$ cat config.mk
export PLATFORM = ihp-sg13g2
export DESIGN_NAME = uart_tx_arbiter
export DESIGN_NICKNAME = d
export VERILOG_FILES = /design/src/rtl/uart_pkg.sv /design/src/rtl/rr_pick.sv /design/src/rtl/uart_tx_arbiter.sv
export SDC_FILE = /design/constraint.sdc
export NUM_CORES = 1
export LEC_CHECK = 0
export BUFFER_PORTS_ARGS = -buffer_cell sg13g2_buf_2
export CAP_MARGIN = 10
export CORE_UTILIZATION = 58
export DETAILED_ROUTE_END_ITERATION = 7
export HOLD_SLACK_MARGIN = 0.1
export PLACE_DENSITY_LB_ADDON = 0.15
export SKIP_CTS_REPAIR_TIMING = 1
export SLEW_MARGIN = 0
export SYNTH_ARGS = -nofsm -noshare
export SYNTH_HDL_FRONTEND = slang
export SYNTH_SLANG_ARGS = --single-unit
$ cat constraint.sdc
create_clock -name clk -period 3.2 [get_ports clk]
set_input_delay 0 -clock clk [delete_from_list [all_inputs] [get_ports clk]]
set_output_delay 0 -clock clk [all_outputs]
set_load 0.02 [all_outputs]
$ cat src/rtl/uart_pkg.sv
// Shared types for the UART transmit arbiter: state encoding, default data width, index-width helper.
package uart_pkg;

  localparam int DEFAULT_DATA_WIDTH = 8;
  localparam int ARB_STATE_W        = 3;

  typedef enum logic [ARB_STATE_W-1:0] {
    ST_IDLE      = 3'd0,
    ST_LAUNCH    = 3'd1,
    ST_WAIT_RISE = 3'd2,
    ST_WAIT_FALL = 3'd3,
    ST_DONE      = 3'd4
  } arb_state_e;

  // Never narrower than one bit, so two-requester builds still get a usable index.
  function automatic int idx_width(input int n);
    return (n <= 2) ? 1 : $clog2(n);
  endfunction

endpackage

$ cat src/rtl/rr_pick.sv
// Combinational round-robin picker: first set req at or after ptr, wrapping modulo NUM_REQ.
module rr_pick
  import uart_pkg::*;
#(
  parameter int NUM_REQ = 4,
  parameter int IDX_W   = idx_width(NUM_REQ)
) (
  input  logic [NUM_REQ-1:0] req,
  input  logic [IDX_W-1:0]   ptr,
  output logic [NUM_REQ-1:0] grant,
  output logic [IDX_W-1:0]   idx,
  output logic               any
);

  localparam logic [IDX_W:0] NR = (IDX_W+1)'(NUM_REQ);

  logic [IDX_W:0] cand;

  always_comb begin
    grant = '0;
    idx   = '0;
    any   = 1'b0;
    cand  = '0;
    for (int k = 0; k < NUM_REQ; k++) begin
      // One extra bit holds ptr+k before the explicit wrap, so non-power-of-2 counts work.
      cand = {1'b0, ptr} + (IDX_W+1)'(k);
      if (cand >= NR) cand = cand - NR;
      if (!any && req[cand[IDX_W-1:0]]) begin
        any                     = 1'b1;
        grant[cand[IDX_W-1:0]] = 1'b1;
        idx                     = cand[IDX_W-1:0];
      end
    end
  end

endmodule

$ cat src/rtl/uart_tx_arbiter.sv
// Round-robin sharing of one UART transmitter; sequences enable/busy and holds tx_data per frame.
// Optional UART_ARB_PRIORITY_EN adds prio_mask: masked requesters win, round-robin inside each group.
module uart_tx_arbiter
  import uart_pkg::*;
#(
  parameter int NUM_REQ          = 4,
  parameter int INPUT_DATA_WIDTH = DEFAULT_DATA_WIDTH,
  parameter int BUSY_TIMEOUT     = 64
) (
  input  logic                                clk,
  input  logic                                reset,
  input  logic [NUM_REQ-1:0]                  req,
  input  logic [NUM_REQ*INPUT_DATA_WIDTH-1:0] req_data,
`ifdef UART_ARB_PRIORITY_EN
  input  logic [NUM_REQ-1:0]                  prio_mask,
`endif
  output logic [NUM_REQ-1:0]                  ack,
  output logic [NUM_REQ-1:0]                  done,
  output logic                                tx_enable,
  output logic [INPUT_DATA_WIDTH-1:0]         tx_data,
  input  logic                                tx_busy,
  output logic                                arb_busy,
  output logic                                timeout_err
);

  localparam int IDX_W = idx_width(NUM_REQ);
  localparam int CNT_W = idx_width(BUSY_TIMEOUT);

  arb_state_e                  state_q, state_d;
  logic [IDX_W-1:0]            idx_q, idx_d;
  logic [IDX_W-1:0]            rr_ptr_q, rr_ptr_d;
  logic [CNT_W-1:0]            cnt_q, cnt_d;
  logic [INPUT_DATA_WIDTH-1:0] tx_data_q, tx_data_d;
  logic                        timeout_err_q, timeout_err_d;

  logic [NUM_REQ-1:0] pick_grant;
  logic [IDX_W-1:0]   pick_idx;
  logic               pick_any;

`ifdef UART_ARB_PRIORITY_EN
  logic [NUM_REQ-1:0] hi_req, hi_grant, lo_grant;
  logic [IDX_W-1:0]   hi_idx, lo_idx;
  logic               hi_any, lo_any;

  assign hi_req = req & prio_mask;

  rr_pick #(.NUM_REQ(NUM_REQ), .IDX_W(IDX_W)) u_pick_hi (
    .req(hi_req), .ptr(rr_ptr_q), .grant(hi_grant), .idx(hi_idx), .any(hi_any)
  );
  rr_pick #(.NUM_REQ(NUM_REQ), .IDX_W(IDX_W)) u_pick_lo (
    .req(req), .ptr(rr_ptr_q), .grant(lo_grant), .idx(lo_idx), .any(lo_any)
  );

  assign pick_grant = hi_any ? hi_grant : lo_grant;
  assign pick_idx   = hi_any ? hi_idx   : lo_idx;
  assign pick_any   = lo_any;
`else
  rr_pick #(.NUM_REQ(NUM_REQ), .IDX_W(IDX_W)) u_pick (
    .req(req), .ptr(rr_ptr_q), .grant(pick_grant), .idx(pick_idx), .any(pick_any)
  );
`endif

  always_comb begin
    state_d       = state_q;
    idx_d         = idx_q;
    rr_ptr_d      = rr_ptr_q;
    cnt_d         = cnt_q;
    tx_data_d     = tx_data_q;
    timeout_err_d = timeout_err_q;
    ack           = '0;
    done          = '0;
    tx_enable     = 1'b0;

    case (state_q)
      ST_IDLE: begin
        if (pick_any && !tx_busy) begin
          idx_d     = pick_idx;
          tx_data_d = req_data[pick_idx*INPUT_DATA_WIDTH +: INPUT_DATA_WIDTH];
          ack       = pick_grant;
          state_d   = ST_LAUNCH;
        end
      end
      ST_LAUNCH: begin
        // Never fire enable into a UART that already reports busy.
        tx_enable = !tx_busy;
        cnt_d     = '0;
        state_d   = ST_WAIT_RISE;
      end
      ST_WAIT_RISE: begin
        if (tx_busy) begin
          state_d = ST_WAIT_FALL;
        end else if (cnt_q == CNT_W'(BUSY_TIMEOUT-1)) begin
          timeout_err_d = 1'b1;
          state_d       = ST_DONE;
        end else begin
          cnt_d = cnt_q + 1'b1;
        end
      end
      ST_WAIT_FALL: begin
        if (!tx_busy) state_d = ST_DONE;
      end
      ST_DONE: begin
        done[idx_q] = 1'b1;
        rr_ptr_d    = (idx_q == IDX_W'(NUM_REQ-1)) ? '0 : idx_q + 1'b1;
        state_d     = ST_IDLE;
      end
      default: state_d = ST_IDLE;
    endcase

    // Pulses are suppressed in the reset cycle so an aborted frame never reports.
    if (reset) begin
      ack       = '0;
      done      = '0;
      tx_enable = 1'b0;
    end
  end

  always_ff @(posedge clk) begin
    if (reset) begin
      state_q       <= ST_IDLE;
      idx_q         <= '0;
      rr_ptr_q      <= '0;
      cnt_q         <= '0;
      tx_data_q     <= '0;
      timeout_err_q <= 1'b0;
    end else begin
      state_q       <= state_d;
      idx_q         <= idx_d;
      rr_ptr_q      <= rr_ptr_d;
      cnt_q         <= cnt_d;
      tx_data_q     <= tx_data_d;
      timeout_err_q <= timeout_err_d;
    end
  end

  assign tx_data     = tx_data_q;
  assign arb_busy    = (state_q != ST_IDLE);
  assign timeout_err = timeout_err_q;

endmodule
# After elaboration in Yosys (flattened, before gate mapping)
# Index checks and enable logic that the tools add are counted.
# word_totals
out_inout_bits	19
in_bits	39
mem_bits_rw	0
mem_count	0
register_bits	22
rom_bits	0
latchBits	0
# op_classes
mul	0
n_mux	50
n_bitwise	4
div_mod_pow	0
shifts	1
reduce_logical	20
magnitude_cmp	14
addsub	9
n_eq_ne	11
# op_table
operator	count
$mux W4	9
$shiftx A32 B6 Y8	1
$mux W2	9
$lt A2 B3 Y1 const B	5
$mux W1	15
$mux W3	4
$mux W6	2
$or A4 B4 Y4	3
$pmux W3 S4	1
$pmux W6 S2	1
$demux W1 S2	5
$ge A2 B1 Y1 const B	5
$ge A3 B3 Y1 const B	3
$logic_and A1 B1 Y1	9
$reduce_and A3 Y1	3
$bmux W1 S2	4
$ne A2 B2 Y1 const B	4
$sub A2 B1 Y2 const B	4
$add A2 B2 Y3 const B	2
$add A6 B1 Y6 const B	1
$eq A3 B2 Y1 const B	2
$eq A6 B6 Y1 const B	1
$logic_not A1 Y1	4
$add A2 B1 Y3 const B	1
11 further kinds	11

# Depth between registers and ports, before layout
# Gate-level depths: netlist of the first run.
# depth
word_depth	18
ltp_mapped	8
depth_no_buf	5

# Modules after synthesis
# Synthesis of the first run repeated with hierarchy kept, for this count alone.
# unflattened
hier_cells	181
area_unflattened_um2	2783.3
# by_module_without_submodules
mod	instances	cells_each	area_each_um2
uart_tx_arbiter	1	149	2471.2
rr_pick	1	32	312.1

# Worst setup path after synthesis of the first run
# OpenSTA, ideal clock, no wires.
# synth_timing
path_kind	reg-to-reg
from	register state_q[0]
to	register tx_data_q[0], in the netlist tx_data[0]
t_arrival_ns	1.081
n_path_buf	2
synth_period_minus_slack_ns	1.202
path_slack_ns	1.998
stages_incl_launch_ff	8
cell_sequence	dfrbpq_1 -> or2_1 -> buf_4 -> or4_1 -> buf_4 -> nor4_2 -> o21ai_1 -> nand3b_1
# synth_between
elab_chain_len	2
# synth_rtl
element	line_no	rtl
from (decl)	uart_tx_arbiter.sv:29	arb_state_e state_q, state_d;
from (signal assigned)	uart_tx_arbiter.sv:127	state_q <= state_d;
$logic_not A3 Y1	uart_tx_arbiter.sv:74	case (state_q)
$reduce_and A2 Y1 (no source line)	--	
to (signal assigned)	uart_tx_arbiter.sv:131	tx_data_q <= tx_data_d;
to (decl)	uart_tx_arbiter.sv:33	logic [INPUT_DATA_WIDTH-1:0] tx_data_q, tx_data_d;
# No other way between the ends.
# A chain may end at the register's enable or synchronous reset.

# Final worst setup path of the first run
# layout_timing
from	register rr_ptr_q[1]
to	register tx_data_q[5], in the netlist tx_data[5]
# layout_between
elab_chain_len	16
elab_cells_between_ends	40
cone_classes	7 x add/sub; 4 x order compare; 1 x shift; 20 x mux; 8 x reduce/logical
# layout_rtl
element	line_no	rtl
from (decl)	uart_tx_arbiter.sv:31	logic [IDX_W-1:0] rr_ptr_q, rr_ptr_d;
from (signal assigned)	uart_tx_arbiter.sv:129	rr_ptr_q <= rr_ptr_d;
parallel branches: the longest is 16 deep, another holds $add A2 B1 Y3	--	
# Parallel ways; which one is timed is not known. The select of a mux whose other input is x is not followed.

==> metrics.md, run 1 <==
| Metric | Value |
|---|---|
| Placement Setup Slack | `1.52 ns` |
| Die Area | `12100 um^2` |
| Setup-failing EPs final | `0` |
| HPWL after detailed placement | `5660 um` |
| Starting DRT DRC Count | `118` |
| Setup repair after global routing missed its margin | `false` |
| Sinks on the clock net | `22` |
| Setup_tns | `0 ns` |
| Commonest non-fill, non-tap cells in the layout | `buf_2 (57), o21ai_1 (27), a21oi_1 (25)` |
| Total number of tap cells | `0` |
| Max clock buf depth | `2` |
| Critical Path Start Type | `flip-flop` |
| Cell count along the critical path | `10` |
| Leakage power summed over all cells | `103 nW` |
| Initial cell density of the core | `61.3%` |
| Slowest-stage cell, CP | `dlygate4sd3_1` |
| Number of search-and-repair iterations in the first detailed-routing pass | `4` |
| Floorplan Core Area | `5340 um^2` |
| Pwr Density | `158 nW/um^2` |
| Classification of the worst-slack hold path | `input port to flip-flop` |
| Clock slew seen by the registers of the worst setup and hold paths | `0.05 ns` |
| Vertical die dimension | `110 um` |
| Clock latency on the worst-skew pair | `0.20 ns` |
| Category of cells accounting for the largest share of critical-path delay | `buffers and inverters` |
| Reg-to-Reg End | `tx_data[5]` |
| Final GP Congestion | `0.536` |
| Gate count of the mapped netlist | `240` |
| R2r startpoint | `rr_ptr_q[1]` |
| Flip-flop and latch count after synthesis | `22` |
| Maximum Capacitance Violations | `0` |
| Via-per-instance ratio | `5.88` |
| Port-buffer cells | `57` |
| Critical path data arrival time | `2.18 ns` |
| Antenna violations before repair | `0` |
| Origin of the worst setup path | `rr_ptr_q[1]` |
| Yosys warning total | `1` |
| Slew @ Worst Pin | `0.424 ns` |
| Maximum level of the CTS H-tree | `2` |
| Number of fillers in the final layout | `275` |
| Worst Path Required | `3.28 ns` |
| Max-Slew Margin vs Limit | `83.1%` |
| IR Drop Worst-Case VDD | `1.10 mV` |
| Crit Path Class | `flip-flop to flip-flop` |
| Most repeated library cell on the critical path | `buf_1` |
| Largest stage delay on the critical path | `0.38 ns` |
| Layout cell share with drive strength beyond 1 | `19.7%` |
| Final antenna-violating net count | `0` |
| Crit-path cells | `buf_1 -> buf_1 -> inv_1 -> a221oi_1 -> buf_1 -> buf_1 -> nand3_1 -> a221oi_1 -> nand3b_1 -> dlygate4sd3_1` |
| Final hold violation count | `0` |
| CP Capture Type | `flip-flop` |
| WP buf/inv | `6` |
| Global-route wire length before repair | `11200 um` |
| Syn_area_per_cell | `13.6 um^2` |
| Tightest hold margin | `0.0911 ns` |
| Pins over their slew limit | `0` |
| Number of distinct library cell variants in the gate-level netlist after synthesis | `29` |
| Post-DP Area | `3770 um^2` |
| Capture endpoint of the worst hold path | `tx_data[7]` |
| Worst min-delay path startpoint | `req_data[23]` |
| Fraction of the yosys area taken by sequential cells | `32.9%` |
| I/O pin total | `58` |
| CTS root buf | `buf_4` |
| Register-to-register setup slack | `1.10 ns` |
| R2r worst-path depth | `10` |
| Final layout net count | `374` |
| Total Routed Length | `7160 um` |
| Clock tree from TritonCTS | `built` |
| Fraction of the cycle the final worst path needs | `65.6%` |
| Worst-case setup margin in the final layout | `1.10 ns` |
| Antenna Diode Count | `0` |
| Total area of sequential cells | `1080 um^2` |
| Global router's overall resource usage | `8.14%` |
| Leading cell type in the layout, fill and taps excluded | `buf_2` |
| Finished layout cell area | `3980 um^2` |
| Pins over their fanout limit | `0` |
| Power after layout | `629 uW` |
| Maximum number of pins on one net before global-route repair | `9` |
| Area share of the leading cell type in the synthesized netlist | `32.9%` |
| X dimension of the die | `110 um` |
| Number of global-route vias before repair | `1947` |
| Maximum fanout encountered on the critical timing path | `8` |
| Site Rows | `19` |
| Area Overhead vs Synth | `21.6%` |
| Max frequency | `476 MHz` |
| Footprint of the multi-input gates | `1760 um^2` |
| Depth of the worst hold-timing path | `4` |
| Worst clock skew | `0.00975 ns` |
| Cell taking the most area after synthesis | `dfrbpq_1` |
| DR vias | `1970` |
| Final min period | `2.10 ns` |
| Cts bufs inserted | `5` |
| DRC | `0` |
| Leading post-synthesis cells by cell area | `dfrbpq_1 (33%), o21ai_1 (7.5%), a21oi_1 (6.9%), buf_8 (6.5%), and3_1 (5.0%)` |
| Remaining global-route overflow | `0` |
| Total standard cell area after synthesis | `3270 um^2` |
| Result of the run | `completed` |
| Average wire length per cell after detail routing | `21.4 um` |
## worst register-to-register path, delay by kind of cell, from the launching register on
| kind | cells | stage delay, ns |
|---|---|---|
| compound gates | 2 | 0.41 |
| buf+inv | 6 | 1.13 |
| flops | 1 | 0.21 |
| simple gates | 2 | 0.23 |
## kinds of logic after synthesis
| family | synth area share [%] |
|---|---|
| DFF | 32.9 |
| AOI/OAI and AO/OA | 21.0 |
| other | 0.222 |
| buffers and inverters | 13.0 |
| and+or+nand+nor | 32.4 |
| xor gates and xnor gates | 0.443 |
## per-stage QoR
step,utilization (%),instances
6_report,74.5,335
3_5_place_dp,70.5,320
2_1_floorplan,-,261
3_3_place_gp,70.5,320
5_1_grt,74.5,335
4_1_cts,72.1,327
## Yosys cell counts (all sizes together)
| master | instances |
|---|---|
| nor2 | 20 |
| inv | 19 |
| tiehi | 1 |
| buf | 18 |
| nor3 | 8 |
| a22oi | 4 |
| and4 | 1 |
| dfrbpq | 22 |
| nand2b | 8 |
| nand4 | 2 |
| nand2 | 16 |
| a21oi | 25 |
| o21ai | 27 |
| nor2b | 9 |
| or2 | 5 |
| nor4 | 5 |
| nand3 | 10 |
| or4 | 1 |
| xnor2 | 1 |
| nand3b | 8 |
| and2 | 5 |
| a221oi | 11 |
| and3 | 13 |
| a21o | 1 |
## worst max-delay path by stage
stage,endpoint,slack (ns)
3_5_place_dp,tx_data[1],1.52
4_1_cts,tx_data[1],1.48
6_report,tx_data[5],1.10
2_1_floorplan,tx_data[0],2.00
5_1_grt,tx_data[5],0.95
3_3_place_gp,tx_data[1],1.62
## state kept, by name, indices dropped and copies added (netlist names)
name,cells
tx_data,8
cnt_q,6
state_q,3
idx_q,2
rr_ptr_q,2
timeout_err,1
## where the power goes
group          internal [mW]  switching, mW
clock network         0.0596         0.0645
logic                 0.0476         0.0624
registers              0.388        0.00622
## cell type report
type / instances / area share (%)
Multi-Input combinational cell: 180 / 44.3
Inverter: 19 / 2.60
Clock inverter: 2 / 0.273
Clock buffer: 5 / 1.82
Timing Repair Buffer: 85 / 19.9
Tie cell: 22 / 4.01
Sequential cell: 22 / 27.1
## metal layers
layer	GRT usage, %	up-vias	routed length [um]
Metal1	-	1027	-
Metal2	20.0	886	3610
Metal3	13.3	57	3360
Metal4	0	0	189
Metal5	0	-	0
(Power assumes the default switching activity.)
==> run 2, diff against run 1 <==
--- a/config.mk
+++ b/config.mk
@@ -5,9 +5,10 @@
 export SDC_FILE = /design/constraint.sdc
 export NUM_CORES = 1
 export LEC_CHECK = 0
+export ABC_AREA = 1
 export BUFFER_PORTS_ARGS = -buffer_cell sg13g2_buf_2
 export CAP_MARGIN = 10
-export CORE_UTILIZATION = 58
+export CORE_UTILIZATION = 48
 export DETAILED_ROUTE_END_ITERATION = 7
 export HOLD_SLACK_MARGIN = 0.1
 export PLACE_DENSITY_LB_ADDON = 0.15
==> constraint.sdc (replaced) <==
create_clock -name clk -period 1.8 [get_ports clk]
set_input_delay 0 -clock clk [delete_from_list [all_inputs] [get_ports clk]]
set_output_delay 0 -clock clk [all_outputs]
set_load 0.02 [all_outputs]
==> run 2 against run 1 <==
  * Largest power group unchanged
  * Worst hold slack worse by 0.0086 ns
  * Global-route usage is 1.1 points lower
  * Worst setup slack worse by 0.90 ns
  * First-iteration DRC count is 16% lower
  * Fmax is 31% higher
  * Register-to-register slack worse by 0.90 ns
  * Clock skew is 0.0078 ns lower
  * Highest routed layer unchanged
  * Non-clock buffer count is 3 lower
  * Combinational power grew to 5.7 times the previous value
==> metrics.md, run 2 <==
| Metric | Value |
|---|---|
| DR vias | `1909 (-3.1%)` |
| Leakage power summed over all cells | `143 nW (+39%)` |
| Total number of tap cells | `0 (unchanged)` |
| Most frequent cells after synthesis | `nand2_1 (68), inv_1 (27), nand3_1 (26)` |
| Maximum fanout encountered on the critical timing path | `7 (-1)` |
| DRC | `0 (unchanged)` |
| Average wire length per cell after detail routing | `18.8 um (-12%)` |
| Slew @ Worst Pin | `0.271 ns (-0.153 ns)` |
| Post-DP Area | `3790 um^2 (+0.53%)` |
| Antenna violations before repair | `0 (unchanged)` |
| Clock slew seen by the registers of the worst setup and hold paths | `0.04 ns (about the same)` |
| Sinks on the clock net | `22 (unchanged)` |
| Setup repair after global routing missed its margin | `false` |
| Setup_tns | `0 ns (unchanged)` |
| Classification of the worst-slack hold path | `input port to flip-flop` |
| Routed length on Metal2 | `3760 um (+4.1%)` |
| Routed Metal4 length | `110 um (-42%)` |
| Max-Slew Margin vs Limit | `89.2% (+6.1 points)` |
| Dominant synthesized flop cell | `dfrbpq_1` |
| R2r startpoint | `rr_ptr_q[0]` |
| Most repeated cell in the gate-level netlist after synthesis | `nand2_1` |
| Initial cell density of the core | `51.5% (-9.8 points)` |
| CTS root buf | `buf_4` |
| Syn_area_per_cell | `11.8 um^2 (-13%)` |
| Number of global-route vias before repair | `1934 (-0.67%)` |
| Power after layout | `1.68 mW (+170%)` |
| Yosys warning total | `1 (unchanged)` |
| Floorplan Core Area | `6060 um^2 (+13%)` |
| Starting DRT DRC Count | `99 (-16%)` |
| Pins over their slew limit | `0 (unchanged)` |
| IR Drop Worst-Case VDD | `5.48 mV (+400%)` |
| Pwr Density | `416 nW/um^2 (+160%)` |
| Cts bufs inserted | `5 (unchanged)` |
| Net Sw Frac | `32.3% (+11 points)` |
| Max frequency | `623 MHz (+31%)` |
| Die Area | `13400 um^2 (+10%)` |
| Worst Path Required | `1.87 ns (-1.41 ns)` |
| Max clock buf depth | `2 (unchanged)` |
| Pins over their fanout limit | `0 (unchanged)` |
| Final min period | `1.60 ns (-0.496 ns)` |
| Area share of the leading cell type in the synthesized netlist | `34.5% (+1.6 points)` |
| Final hold violation count | `0 (unchanged)` |
| Leading cell type in the layout, fill and taps excluded | `nand2_1` |
| Maximum level of the CTS H-tree | `2 (unchanged)` |
| Antenna Diode Count | `0 (unchanged)` |
| Finished layout cell area | `4040 um^2 (+1.6%)` |
| Clock tree from TritonCTS | `built` |
| Number of distinct library cell variants in the gate-level netlist after synthesis | `27 (-6.9%)` |
| Number of flip-flops under the largest register name | `8 (unchanged)` |
| Port-buffer cells | `57 (unchanged)` |
| Part of the total power dissipated in sequential elements | `49.9% (-13 points)` |
| Critical path data arrival time | `1.68 ns (-0.50 ns)` |
| Total standard cell area after synthesis | `3120 um^2 (-4.7%)` |
| Area Overhead vs Synth | `29.6%` |
| Final core utilization | `66.7% (-7.8 points)` |
| Crit Path Class | `flip-flop to flip-flop` |
| Commonest non-fill, non-tap cells in the layout | `nand2_1 (68), buf_2 (60), inv_1 (28)` |
| Total Routed Length | `6930 um (-3.2%)` |
| Origin of the worst setup path | `rr_ptr_q[0]` |
| Setup-failing EPs final | `0 (unchanged)` |
| Maximum number of pins on one net before global-route repair | `9 (unchanged)` |
| Maximum Capacitance Violations | `0 (unchanged)` |
| Routed length on Metal3 | `3060 um (-8.9%)` |
| Fraction of the cycle the final worst path needs | `89.2% (+24 points)` |
| Remaining global-route overflow | `0 (unchanged)` |
| Final GP Congestion | `0.534 (-0.48%)` |
| Fraction of the yosys area taken by sequential cells | `34.5% (+1.6 points)` |
| Number of search-and-repair iterations in the first detailed-routing pass | `4 (unchanged)` |
| Cell taking the most area after synthesis | `dfrbpq_1` |
| Pint | `1.14 mW (+130%)` |
| Worst min-delay path startpoint | `req_data[16]` |
| Worst clock skew | `0.00197 ns (-0.00778 ns)` |
| Global-route wire length before repair | `11100 um (-1.7%)` |
| Leading post-synthesis cells by cell area | `dfrbpq_1 (35%), nand2_1 (16%), nand3_1 (7.6%), a21oi_1 (6.1%), nor2_1 (5.1%)` |
| Combinational cell fraction of total power | `37.4% (+20 points)` |
| Result of the run | `completed` |
| Final layout net count | `407 (+8.8%)` |
| Critical Path Start Type | `flip-flop` |
| I/O pin total | `58 (unchanged)` |
| Gate count of the mapped netlist | `264 (+10%)` |
| Flip-flop and latch count after synthesis | `22 (unchanged)` |
| Layout cell share with drive strength beyond 1 | `22.6% (+2.9 points)` |
| Vertical die dimension | `116 um (+5.0%)` |
| Fraction of power consumed by the clock network | `12.8% (-6.9 points)` |
| Global router's overall resource usage | `7.07% (-1.1 points)` |
| HPWL after detailed placement | `5610 um (-0.92%)` |
| Site Rows | `20 (+1)` |
| X dimension of the die | `116 um (+5.0%)` |
| P_sw | `543 uW (+310%)` |
| Clock latency on the worst-skew pair | `0.19 ns (about the same)` |
| CP Capture Type | `flip-flop` |
| Via-per-instance ratio | `5.19 (-12%)` |
| Final antenna-violating net count | `0 (unchanged)` |
-- run 2: worst paths after layout --
kind / end / slack [ns] / cells past startpoint
setup / recovery: tx_data[4] / 0.20 / 15
hold / removal: tx_data[0] / 0.08 / 4
setup reg to reg: tx_data[4] / 0.20 / 15
hold reg to reg: cnt_q[2] / 0.30 / 2
-- run 2: layout make-up --
cell class / count / area [um^2]
fillers: 347 / 2020
multi-input cells: 205 / 1770
flip-flops and latches: 22 / 1080
repair buffers: 82 / 777
inverters: 30 / 174
tie cells: 22 / 160
clock buffers: 5 / 72.6
clock inverters: 2 / 10.9
-- run 2: layer usage --
metal | vias up | GRT usage [%] | share of wire (%)
Metal5 | - | 0 | 0
Metal4 | 0 | 0 | 1.6
Metal3 | 23 | 11.6 | 44
Metal2 | 830 | 17.4 | 54
Metal1 | 1056 | - | -
-- run 2: kinds of logic (layout without fill, tap and decap cells) --
kind of cell / Yosys count / count (layout) / synth area share, %
buffers and inverters: 36 / 119 / 8.43
AO/OA/AOI/OAI: 37 / 37 / 11.7
XOR/XNOR: 2 / 2 / 0.930
flip-flops: 22 / 22 / 34.5
other: 1 / 22 / 0.233
AND/OR/NAND/NOR: 166 / 166 / 44.1
-- run 2: worst max-delay path, stage by stage, from the launching register on --
cell	delay (ns)
dfrbpq_1	0.26
buf_2	0.17
xnor2_1	0.13
buf_1	0.09
nand2_1	0.04
nand2_1	0.05
nand2_1	0.06
nand2_1	0.07
nand2_2	0.04
nand2_2	0.11
inv_2	0.09
buf_1	0.15
nand2_2	0.07
nand3_1	0.06
nand2b_2	0.04
nor2b_1	0.05
-- run 2: power groups by stage --
| stage | registers (mW) | clock network, mW | logic, mW |
|---|---|---|---|
| after floorplan | 0.865 | 0 | 0.409 |
| after global placement | 0.845 | 0 | 0.596 |
| after detailed placement | 0.849 | 0 | 0.607 |
| after CTS | 0.839 | 0.222 | 0.610 |
| after global routing | 0.848 | 0.241 | 0.711 |
| final | 0.839 | 0.215 | 0.629 |
-- run 2: per-stage QoR --
| stage | setup slack, ns | hold WS, ns | instances |
|---|---|---|---|
| after floorplan | 0.464 | 0.0587 | 285 |
| after global placement | 0.210 | 0.146 | 348 |
| after detailed placement | 0.181 | 0.146 | 348 |
| after CTS | 0.131 | -0.0577 | 355 |
| after global routing | 0.0119 | 0.102 | 368 |
| final | 0.195 | 0.0825 | 368 |
==> run 3, diff against run 2 <==
--- a/config.mk
+++ b/config.mk
@@ -8,7 +8,7 @@
 export ABC_AREA = 1
 export BUFFER_PORTS_ARGS = -buffer_cell sg13g2_buf_2
 export CAP_MARGIN = 10
-export CORE_UTILIZATION = 48
+export CORE_UTILIZATION = 30
 export DETAILED_ROUTE_END_ITERATION = 7
 export HOLD_SLACK_MARGIN = 0.1
 export PLACE_DENSITY_LB_ADDON = 0.15
==> run 3 against run 2 <==
  * Critical path depth down 2
  * Combinational power fell by 1%
  * Power fell by 0.40%
  * Critical path type is now flip-flop to primary output
  * Sequential power is essentially flat
  * Routed wire length fell by 0.92%
  * Largest power group unchanged
==> metrics.md, run 3 (synthesized netlist as in run 2, its figures left out) <==
| Metric | Value |
|---|---|
| Average wire length per cell after detail routing | `18.7 um (-0.92%)` |
| DRC | `0 (unchanged)` |
| Crit Path Class | `flip-flop to primary output` |
| Global-route wire length before repair | `10800 um (-2.2%)` |
| Max frequency | `640 MHz (+2.7%)` |
| Final min period | `1.56 ns (-0.0420 ns)` |
| Floorplan Core Area | `9950 um^2 (+64%)` |
| Pins over their fanout limit | `0 (unchanged)` |
| Starting DRT DRC Count | `59 (-40%)` |
| Vertical die dimension | `137 um (+18%)` |
| Antenna violations before repair | `0 (unchanged)` |
| X dimension of the die | `137 um (+18%)` |
| Area Overhead vs Synth | `30.3%` |
| Die Area | `18800 um^2 (+40%)` |
| Result of the run | `completed` |
| Final GP Congestion | `0.591 (+11%)` |
| Classification of the worst-slack hold path | `input port to flip-flop` |
| Largest stage delay on the critical path | `0.22 ns (-0.04 ns)` |
| P_sw | `536 uW (-1.3%)` |
| HPWL after detailed placement | `5750 um (+2.4%)` |
| Net Sw Frac | `32.0% (-0.28 points)` |
| Critical path data arrival time | `1.56 ns (-0.12 ns)` |
| Number of search-and-repair iterations in the first detailed-routing pass | `4 (unchanged)` |
| Setup-failing EPs final | `0 (unchanged)` |
| Final antenna-violating net count | `0 (unchanged)` |
| Clock latency on the worst-skew pair | `0.19 ns (about the same)` |
| IR Drop Worst-Case VDD | `4.47 mV (-18%)` |
| CP Capture Type | `primary output` |
| Maximum number of pins on one net before global-route repair | `9 (unchanged)` |
| Final hold violation count | `0 (unchanged)` |
| Slowest-stage cell, CP | `dfrbpq_2` |
| Part of the total power dissipated in sequential elements | `50.0% (about the same)` |
| Setup_tns | `0 ns (unchanged)` |
| Antenna Diode Count | `0 (unchanged)` |
| Most repeated library cell on the critical path | `nor2_1` |
| Clock tree from TritonCTS | `built` |
| Sinks on the clock net | `22 (unchanged)` |
| DR vias | `1822 (-4.6%)` |
| Initial cell density of the core | `31.4% (-20 points)` |
| Global router's overall resource usage | `4.98% (-2.1 points)` |
| Clock slew seen by the registers of the worst setup and hold paths | `0.05 ns (about the same)` |
| Cts bufs inserted | `5 (unchanged)` |
| Port-buffer cells | `57 (unchanged)` |
| Number of flip-flops under the largest register name | `8 (unchanged)` |
| Layout cell share with drive strength beyond 1 | `22.0% (-0.54 points)` |
| Number of global-route vias before repair | `1824 (-5.7%)` |
| CTS root buf | `buf_4` |
| Fraction of power consumed by the clock network | `13.0% (+0.2 points)` |
| Final core utilization | `40.9% (-26 points)` |
| Max-Slew Margin vs Limit | `89.6% (+0.45 points)` |
| Pins over their slew limit | `0 (unchanged)` |
| Final layout net count | `407 (unchanged)` |
| Crit-path cells | `buf_1 -> nor2_1 -> inv_1 -> nand2_1 -> nand2_2 -> nor2_1 -> nand2_1 -> nor2_1 -> nor2_2 -> buf_1 -> a21o_1 -> a21oi_1 -> buf_2` |
| Total Routed Length | `6860 um (-0.92%)` |
| Remaining global-route overflow | `0 (unchanged)` |
| Max clock buf depth | `2 (unchanged)` |
| I/O pin total | `58 (unchanged)` |
| Maximum fanout encountered on the critical timing path | `8 (+1)` |
| Maximum level of the CTS H-tree | `2 (unchanged)` |
| Leakage power summed over all cells | `375 nW (+160%)` |
| Commonest non-fill, non-tap cells in the layout | `nand2_1 (68), buf_2 (58), inv_1 (29)` |
| Pwr Density | `412 nW/um^2 (-0.98%)` |
| Total number of tap cells | `0 (unchanged)` |
| Leading cell type in the layout, fill and taps excluded | `nand2_1` |
| Pint | `1.14 mW (about the same)` |
| Worst Path Required | `1.80 ns (-0.07 ns)` |
| Via-per-instance ratio | `4.95 (-4.6%)` |
| Slew @ Worst Pin | `0.260 ns (-0.0113 ns)` |
| Setup repair after global routing missed its margin | `false` |
| Combinational cell fraction of total power | `37.0% (-0.4 points)` |
| Site Rows | `26 (+30%)` |
| Critical Path Start Type | `flip-flop` |
| Maximum Capacitance Violations | `0 (unchanged)` |
| Worst clock skew | `0.00230 ns (+0.000325 ns)` |
| Fraction of the cycle the final worst path needs | `86.8% (-2.3 points)` |
==> run 3: metrics by stage <==
stage / cell area, um^2 / power (mW) / worst slack, ns / std cells / hold WS [ns]
after floorplan: 3270 / 1.27 / 0.464 / 285 / 0.0587
after global placement: 3800 / 1.46 / 0.185 / 350 / 0.257
after detailed placement: 3800 / 1.46 / 0.173 / 350 / 0.254
after CTS: 3880 / 1.68 / 0.151 / 357 / 0.0601
after global routing: 4070 / 1.79 / 0.0456 / 368 / 0.102
final: 4070 / 1.68 / 0.237 / 368 / 0.0716
==> run 3: cell type report <==
type                       instances  area, um^2
fill                             687        5890
clock inverter                     2        10.9
inverter                          30         172
sequential                        22        1080
timing repair buffer              82         800
clock buffer                       5        72.6
multi-input combinational        205        1770
tie                               22         160
==> run 3: critical path: cells and delay by family, from the launching register on <==
kind                   cells  cell delay, ns
AOI/OAI and AO/OA          2            0.20
buffers and inverters      4            0.40
DFF                        1            0.22
and+or+nand+nor            7            0.54
==> run 3: power groups by stage <==
stage	logic [mW]	registers (mW)	clock network [mW]
6_report	0.620	0.838	0.217
5_1_grt	0.699	0.849	0.246
4_1_cts	0.612	0.838	0.231
3_5_place_dp	0.610	0.848	0
3_3_place_gp	0.612	0.849	0
2_1_floorplan	0.409	0.865	0
==> run 3: final timing paths <==
| path | startpoint | to | slack (ns) | cells after the start |
|---|---|---|---|---|
| max reg2reg | rr_ptr_q[0] | tx_data[6] | 0.29 | 12 |
| min reg2reg | cnt_q[2] | cnt_q[2] | 0.29 | 2 |
| max | rr_ptr_q[0] | ack[1] | 0.24 | 13 |
| min | reset | tx_data[7] | 0.07 | 4 |
==> run 3: routing by layer <==
layer	up-vias	track usage [%]	routed length, um	share of wire (%)
Metal1	1052	-	-	-
Metal4	0	0	3	0.044
Metal5	-	0	0	0
Metal3	2	8.44	3190	46
Metal2	768	11.9	3680	54
